==> config.mk <==
export PLATFORM = asap7
export DESIGN_NAME = sdm_mash111
export DESIGN_NICKNAME = d
export VERILOG_FILES = /design/src/rtl/sdm_mash111.sv
export SDC_FILE = /design/constraint.sdc
export NUM_CORES = 1
export LEC_CHECK = 0
export ABC_AREA = 0
export BUFFER_PORTS_ARGS = -buffer_cell BUFx2_ASAP7_75t_R
export CORE_ASPECT_RATIO = 1.4
export CORE_UTILIZATION = 46
export CORNER = BC
export CTS_BUF_LIST = BUFx8_ASAP7_75t_R
export DETAILED_ROUTE_END_ITERATION = 8
export GPL_ROUTABILITY_DRIVEN = 1
export PLACE_DENSITY = 0.77
export SYNTH_ARGS = -nofsm -noshare
export SYNTH_HDL_FRONTEND = slang
export SYNTH_SLANG_ARGS = --single-unit
==> constraint.sdc <==
# times in ps, capacitances in fF
create_clock -name clk_ref -period 760 [get_ports clk_ref]
set_clock_uncertainty 5 [all_clocks]
set_input_delay 76 -clock clk_ref [delete_from_list [all_inputs] [get_ports clk_ref]]
set_output_delay 76 -clock clk_ref [all_outputs]
set_load 2 [all_outputs]
==> src/rtl/sdm_mash111.sv <==
// Purpose : third-order MASH 1-1-1 sigma-delta modulator; turns a static fractional
//           word plus an integer part into a per-cycle divide ratio for a frac-N divider.
// Latency : 1 clk_ref from the accumulation edge to div_out/err_out (both on the same edge).
// Flow    : no backpressure; enable=0 freezes all state and outputs, err_valid drops to 0.
//
// Ports:
//   clk_ref   - reference clock, the only clock
//   rst       - asynchronous active-high reset
//   enable    - advance the modulator this cycle
//   frac_in   - unsigned fractional word (value frac_in/2^W)
//   frac_load - one-cycle strobe capturing frac_in (independent of enable)
//   int_in    - integer part of the divide ratio
//   div_out   - registered divide ratio, saturated to [0, 2^NI-1]
//   err_out   - registered stage-3 accumulator residue for the noise canceller
//   err_valid - div_out/err_out were updated on the last edge
//
// Build option: define SDM_DITHER_EN to add a 15-bit LFSR dither bit as the
// stage-1 carry-in. Without it the output sequence is fully deterministic.

module sdm_mash111 #(
   parameter int W  = 15,
   parameter int NI = 8
) (
   input  logic          clk_ref,
   input  logic          rst,
   input  logic          enable,
   input  logic [W-1:0]  frac_in,
   input  logic          frac_load,
   input  logic [NI-1:0] int_in,
   output logic [NI-1:0] div_out,
   output logic [W-1:0]  err_out,
   output logic          err_valid
);

   logic [W-1:0]  r_acc1;
   logic [W-1:0]  r_acc2;
   logic [W-1:0]  r_acc3;
   logic [W-1:0]  r_frac_act;
   logic          r_c2_d1;
   logic          r_c3_d1;
   logic          r_c3_d2;

   logic          w_d;
   logic [W:0]    w_s1;
   logic [W:0]    w_s2;
   logic [W:0]    w_s3;
   logic          w_c1;
   logic          w_c2;
   logic          w_c3;
   logic [3:0]    w_y;
   logic [NI+1:0] w_sum;
   logic [NI-1:0] w_div_sat;

`ifdef SDM_DITHER_EN
   // Fibonacci LFSR, x^15 + x^14 + 1; its LSB is the stage-1 carry-in.
   logic [14:0] r_lfsr;

   assign w_d = r_lfsr[0];

   always_ff @(posedge clk_ref or posedge rst) begin
      if (rst) begin
         r_lfsr <= 15'h4A5F;
      end else if (enable) begin
         r_lfsr <= {r_lfsr[13:0], r_lfsr[14] ^ r_lfsr[13]};
      end
   end
`else
   assign w_d = 1'b0;
`endif

   // Three cascaded accumulators; each stage integrates the previous residue.
   assign w_s1 = {1'b0, r_acc1} + {1'b0, r_frac_act} + {{W{1'b0}}, w_d};
   assign w_s2 = {1'b0, r_acc2} + {1'b0, w_s1[W-1:0]};
   assign w_s3 = {1'b0, r_acc3} + {1'b0, w_s2[W-1:0]};
   assign w_c1 = w_s1[W];
   assign w_c2 = w_s2[W];
   assign w_c3 = w_s3[W];

   // Noise-cancellation network: y = c1 + (1-z^-1)c2 + (1-z^-1)^2 c3.
   // Evaluated modulo 16 and read as 4-bit two's complement (range -3..+4).
   assign w_y = {3'b000, w_c1}
              + {3'b000, w_c2} - {3'b000, r_c2_d1}
              + {3'b000, w_c3} - {2'b00, r_c3_d1, 1'b0} + {3'b000, r_c3_d2};

   // Sign-extend y to NI+2 bits so int_in + y can never overflow before clamping.
   assign w_sum = {2'b00, int_in} + {{(NI-2){w_y[3]}}, w_y};

   always_comb begin
      w_div_sat = w_sum[NI-1:0];
      if (w_sum[NI+1]) begin
         w_div_sat = '0;              // negative: clamp to zero
      end else if (w_sum[NI]) begin
         w_div_sat = '1;              // above 2^NI-1: clamp to max
      end
   end

   // frac_act loads regardless of enable; the accumulation on the same edge
   // still sees the old word because it reads the register's current value.
   always_ff @(posedge clk_ref or posedge rst) begin
      if (rst) begin
         r_frac_act <= '0;
      end else if (frac_load) begin
         r_frac_act <= frac_in;
      end
   end

   always_ff @(posedge clk_ref or posedge rst) begin
      if (rst) begin
         r_acc1    <= '0;
         r_acc2    <= '0;
         r_acc3    <= '0;
         r_c2_d1   <= 1'b0;
         r_c3_d1   <= 1'b0;
         r_c3_d2   <= 1'b0;
         div_out   <= '0;
         err_out   <= '0;
         err_valid <= 1'b0;
      end else begin
         err_valid <= enable;
         if (enable) begin
            r_acc1  <= w_s1[W-1:0];
            r_acc2  <= w_s2[W-1:0];
            r_acc3  <= w_s3[W-1:0];
            r_c2_d1 <= w_c2;
            r_c3_d1 <= w_c3;
            r_c3_d2 <= r_c3_d1;
            div_out <= w_div_sat;
            err_out <= w_s3[W-1:0];
         end
      end
   end

endmodule

==> metrics.txt, run 1 <==
outcome completed; HP Class flop to flop; post-synthesis adder-cell area fraction 9.14%; Detailed Routing Iterations Pass 1 3; gr usage total 7.53%; CTS clock-pin slew for the worst setup and hold paths 12 ps; Worst Setup SP r_acc1[0]$_DFFE_PP0P_; grt ovf 0; post-synthesis xor/xnor area fraction 15.2%; Port Buffers 50; io pins 51; layout cell share with drive strength beyond 1 44.6%; Die ar. 237 µm²; post-route ant nets 0; #FFs+latches synth 72; H-tree levels 3; Final Hold Fails 0; YS warnings 1; CP bufs+invs 7; final slew viol count 0; area share of the largest cell type after synthesis 33.1%; effective utilization at floorplan 46.8%; Startpoint Class flop; ANT cells 0; CP Class flop to flop; crit path time final 755 ps; crit end category flop; M2 WL 463 µm; CP required 780 ps; most used cell along the critical path FAx1; Die H 17.8 µm; Synth Instances 581; gpl congestion 0.581; Syn Std Cell Area 82.3 µm²; critical path peak fanout 3; critical path arrival 775 ps; final net count 765; row count 58; synth cell count leaders DFFASRHQNx1 (72), INVx1 (65), NAND2x1 (54); final wirelength 1440 µm; core footprint 176 µm²; Tcrit/Tclk final 99.3%; slowest stage delay, CP 46 ps; RSZ-0062 raised after global routing true; CTS tree done; Post-CTS Hold Buffers 0; first-pass GRT wire length 2390 µm; largest family of logic cells by synthesized area compound AO/OA/AOI/OAI gates; sequential fraction of the synthesis area 33.1%; compound-gate portion of the synthesized area 18.9%; Rel. slew slack 19.9%; post-synthesis cell type count 41; CTS Sinks 72; area leader, netlist DFFASRHQNx1; DP Wirelength 1100 µm; largest net degree at the start of global routing 73; slowest CP cell DFFASRHQNx1; Final TNS setup 0 ps; count leader, synth DFFASRHQNx1; slew at the pin closest to its max-slew limit 256 ps; wire length on M4 62 µm; hold wc startpoint div_out[3]$_DFFE_PP0P_; number of remaining DRC errors 0; fmax 1320 MHz; Syn Area/Cell 0.142 µm²; Die X-Extent 13.3 µm; top post-synthesis cells by area DFFASRHQNx1 (33%), XNOR2x2 (10%), OA21x2 (5.9%); Crit Reg-Reg Startpoint r_acc1[0]$_DFFE_PP0P_; CP delay by family, top adder cells; WL M3 859 µm; detailed-route wire length per cell 1.71 µm; Area Growth Syn to Fin 16.4%; detailed-route via count 5435; Vias/cell 6.45; CTS Buffer Depth 2; vias in the first global route 5356; DRT iter0 DRCs 114; later-pin clock latency in the skew report 41 ps; prevailing post-synth register cell DFFASRHQNx1; root buf cell BUFx8; Synth async-reset ratio 100%; final count of negative-setup-slack endpoints 0; post-synthesis simple-gate area fraction 18.7%; CTS Buf Count 9; max_cap viols 0
[layout by cell type, fill, tap and decap left out, drive strengths merged]
cell type  instances
AND2              35
AND3              13
AND4               8
AND5               1
AO21              16
AO22               2
AO221              4
AO31               2
AO32               2
AOI21             24
AOI211             3
AOI221             1
BUF               86
DFFASRHQN         72
FA                15
INV               69
MAJ               34
NAND2             54
NAND3              1
NOR2              20
NOR3               2
OA21              48
OA211              7
OA22               3
OA221              1
OA222              1
OA31               1
OAI21             11
OAI22              7
OR2               18
OR3               11
OR4                3
OR5                2
TIEHI             72
XNOR2             54
XOR2              24
[final timing paths]
check | to | cells after the start | slack (ps)
setup / recovery | div_out[7]$_DFFE_PP0P_ | 33 | 5
max in group asynchronous | r_frac_act[8]$_DFFE_PP0P_ | 2 | 614
min in group asynchronous | err_out[7]$_DFFE_PP0P_ | 2 | 81
hold reg to reg | div_out[3]$_DFFE_PP0P_ | 1 | 33
setup reg to reg | div_out[7]$_DFFE_PP0P_ | 33 | 5
hold / removal | div_out[3]$_DFFE_PP0P_ | 1 | 33
[flip-flops by register name, summed over array words and instances (netlist names)]
register,count
r_acc2,15
r_c2_d1,1
r_frac_act,15
r_c3_d1,1
r_acc1,15
err_valid,1
err_out,15
r_c3_d2,1
div_out,8
[area by class of cell]
cell class / instances / area [µm²]
clock buffer: 11 / 1.92
clock inverter: 4 / 0.248
fill: 883 / 80.1
inverter: 65 / 2.87
multi-input combinational: 428 / 51.1
sequential: 72 / 27.3
tap: 116 / 3.38
tie: 72 / 3.15
timing repair buffer: 75 / 5.83
[through the flow]
step | worst slack, ps | hold slack, ps | utilization, % | cells | cell area [µm²]
2_1_floorplan | -9.79 | 31.2 | - | 652 | 85.5
3_3_place_gp | 1.93 | 32.5 | 52.5 | 814 | 92.3
3_5_place_dp | -12.2 | 33.0 | 52.5 | 814 | 92.3
4_1_cts | 0.950 | 33.3 | 54.0 | 835 | 95.0
5_1_grt | -25.4 | 34.5 | 54.5 | 843 | 95.8
6_report | 5.03 | 33.2 | 54.5 | 843 | 95.8
[metal layers]
| metal | vias up | track usage (%) | share of wire (%) |
|---|---|---|---|
| M7 | - | 0 | 0 |
| M6 | 0 | 0 | 0 |
| M5 | 0 | 2.96 | 3.7 |
| M4 | 43 | 1.57 | 4.3 |
| M3 | 177 | 18.2 | 60 |
| M2 | 3101 | 13.6 | 32 |
| M1 | 2114 | - | - |
[what timing repair did]
action / 4_1_cts / 5_1_grt
setup endpoints to repair: 5 / 8
setup buffers: 6 / 8
pin swaps: 8 / 14
hold endpoints to repair: 0 / 0
resized for setup: 1 / 1
[cell families (layout without fill, tap and decap cells)]
group / Yosys count / in the layout
other cells: 1 / 72
buf+inv: 80 / 155
fa+ha+maj: 49 / 49
simple gates: 168 / 168
compound gates: 133 / 133
flops: 72 / 72
xor+xnor: 78 / 78
Power of run 1 is left out: the tool's default activity adds up to more than one toggle a clock period on the data nets, which glitch-free logic cannot reach.
==> inputs of run 2 (changes only) <==
--- a/config.mk
+++ b/config.mk
@@ -13,7 +13,7 @@
 export CTS_BUF_LIST = BUFx8_ASAP7_75t_R
 export DETAILED_ROUTE_END_ITERATION = 8
 export GPL_ROUTABILITY_DRIVEN = 1
-export PLACE_DENSITY = 0.77
+export PLACE_DENSITY = 0.65
 export SYNTH_ARGS = -nofsm -noshare
 export SYNTH_HDL_FRONTEND = slang
 export SYNTH_SLANG_ARGS = --single-unit
==> run 2 against run 1 <==
  * Register-to-register slack is essentially flat
  * Flip-flop and latch count did not move
  * Via count shrank 0.99%
  * Sequential share of layout area decreased by 0.073 points
==> metrics.txt, run 2 (synthesized netlist as in run 1, its figures left out) <==
CTS Buffer Depth 2 (unchanged); R2R depth 35 (+6.1%); crit end category flop; Post-CTS Hold Buffers 0 (unchanged); DRT iter0 DRCs 80 (-30%); slew at the pin closest to its max-slew limit 241 ps (-15.0 ps); FF-to-FF setup slack 5 ps (about the same); final wirelength 1470 µm (+1.9%); Port Buffers 50 (unchanged); DP Wirelength 1120 µm (+1.7%); CTS tree done; effective utilization at floorplan 46.8% (unchanged); commonest cells after routing, fill and taps aside DFFASRHQNx1 (72), TIEHIx1 (72), INVx1 (62), NAND2x1 (54), XNOR2x2 (53); row count 58 (unchanged); final net count 768 (+0.39%); WL M3 876 µm (+2.0%); CTS Sinks 72 (unchanged); HP Class flop to flop; Final Hold Fails 0 (unchanged); Startpoint Class flop; Area Growth Syn to Fin 16.7%; hold wc startpoint div_out[5]$_DFFE_PP0P_; crit path time final 755 ps (-0.0930 ps); max_cap viols 0 (unchanged); io pins 51 (unchanged); gpl congestion 0.564 (-2.9%); worst hold path cell count 1 (unchanged); most used cell along the critical path FAx1; outcome completed; gr usage total 7.74% (+0.21 points); CP Class flop to flop; fmax 1320 MHz (about the same); detailed-route wire length per cell 1.73 µm (+1.4%); vias in the first global route 5432 (+1.4%); final count of negative-setup-slack endpoints 0 (unchanged); critical path peak fanout 3 (unchanged); H-tree levels 3 (unchanged); detailed-route via count 5381 (-0.99%); number of remaining DRC errors 0 (unchanged); Die ar. 237 µm² (unchanged); grt ovf 0 (unchanged); largest net degree at the start of global routing 73 (unchanged); layout cell share with drive strength beyond 1 45.1% (+0.58 points); Vias/cell 6.35 (-1.5%); core footprint 176 µm² (unchanged); later-pin clock latency in the skew report 43 ps (about the same); M2 WL 476 µm (+2.8%); Crit Reg-Reg Startpoint r_frac_act[0]$_DFFE_PP0P_; final slew viol count 0 (unchanged); Worst Hold End div_out[5]$_DFFE_PP0P_; CP required 781 ps (about the same); slowest CP cell FAx1; CTS Buf Count 9 (unchanged); first-pass GRT wire length 2430 µm (+1.8%); RSZ-0062 raised after global routing true; wire length on M4 60 µm (-3.2%); Die X-Extent 13.3 µm (unchanged); critical path arrival 776 ps (about the same); Detailed Routing Iterations Pass 1 3 (unchanged); CTS clock-pin slew for the worst setup and hold paths 14 ps (about the same); Tcrit/Tclk final 99.3% (about the same); FF-to-FF End div_out[7]$_DFFE_PP0P_; ANT cells 0 (unchanged); Die H 17.8 µm (unchanged); slowest stage delay, CP 56 ps (+10 ps); Rel. slew slack 24.6% (+4.7 points); Final Core Density 54.6% (+0.14 points); post-route ant nets 0 (unchanged); Final TNS setup 0 ps (unchanged); root buf cell BUFx8
[run 2: cell type report]
cell class | instances | area (µm²)
tie cells | 72 | 3.15
multi-input cells | 428 | 51.1
clock inverters | 7 | 0.569
repair buffers | 78 | 6.09
fillers | 959 | 79.8
clock buffers | 9 | 1.57
flip-flops and latches | 72 | 27.3
inverters | 65 | 2.89
well taps | 116 | 3.38
[run 2: metal layers]
metal / global-route usage [%] / part of all wire (%) / vias to the layer above
M7: 0 / 0 / -
M6: 0 / 0 / 0
M5: 2.78 / 3.6 / 0
M4: 1.61 / 4.1 / 46
M3: 19.2 / 60 / 169
M2: 13.6 / 32 / 3045
M1: - / - / 2121
[run 2: worst max-delay path by stage]
stage,startpoint,endpoint
2_1_floorplan,r_frac_act[0]$_DFFE_PP0P_,div_out[7]$_DFFE_PP0P_
3_3_place_gp,r_acc1[0]$_DFFE_PP0P_,div_out[7]$_DFFE_PP0P_
3_5_place_dp,r_acc1[0]$_DFFE_PP0P_,div_out[0]$_DFFE_PP0P_
4_1_cts,r_frac_act[1]$_DFFE_PP0P_,div_out[7]$_DFFE_PP0P_
5_1_grt,r_acc1[1]$_DFFE_PP0P_,div_out[7]$_DFFE_PP0P_
6_report,r_frac_act[0]$_DFFE_PP0P_,div_out[7]$_DFFE_PP0P_
[run 2: metrics by stage]
stage	hold slack (ps)	cell area (µm²)	setup WS, ps	cells
global placement	32.4	92.6	-3.34	818
global route	33.5	96.1	-25.2	847
floorplan	31.2	85.5	-9.79	652
finish	32.6	96.1	5.12	847
CTS	32.9	95.1	0.0893	838
detailed placement	32.7	92.6	-13.0	818
[run 2: repair_timing]
item / CTS / global route
pin swaps: 6 / 20
setup buffers: 4 / 10
gates resized for setup: 1 / 2
cloned: 0 / 0
setup endpoints to repair: 8 / 8
[run 2: worst max-delay path: cells and delay by family (launching register included)]
family	cells	cell delay [ps]
adders and majority gates	16	403
buffers and inverters	9	116
and+or+nand+nor	5	80
AOI/OAI and AO/OA	4	63
DFF	1	45
xor gates and xnor gates	1	21
Power of run 2 is left out for the same reason.
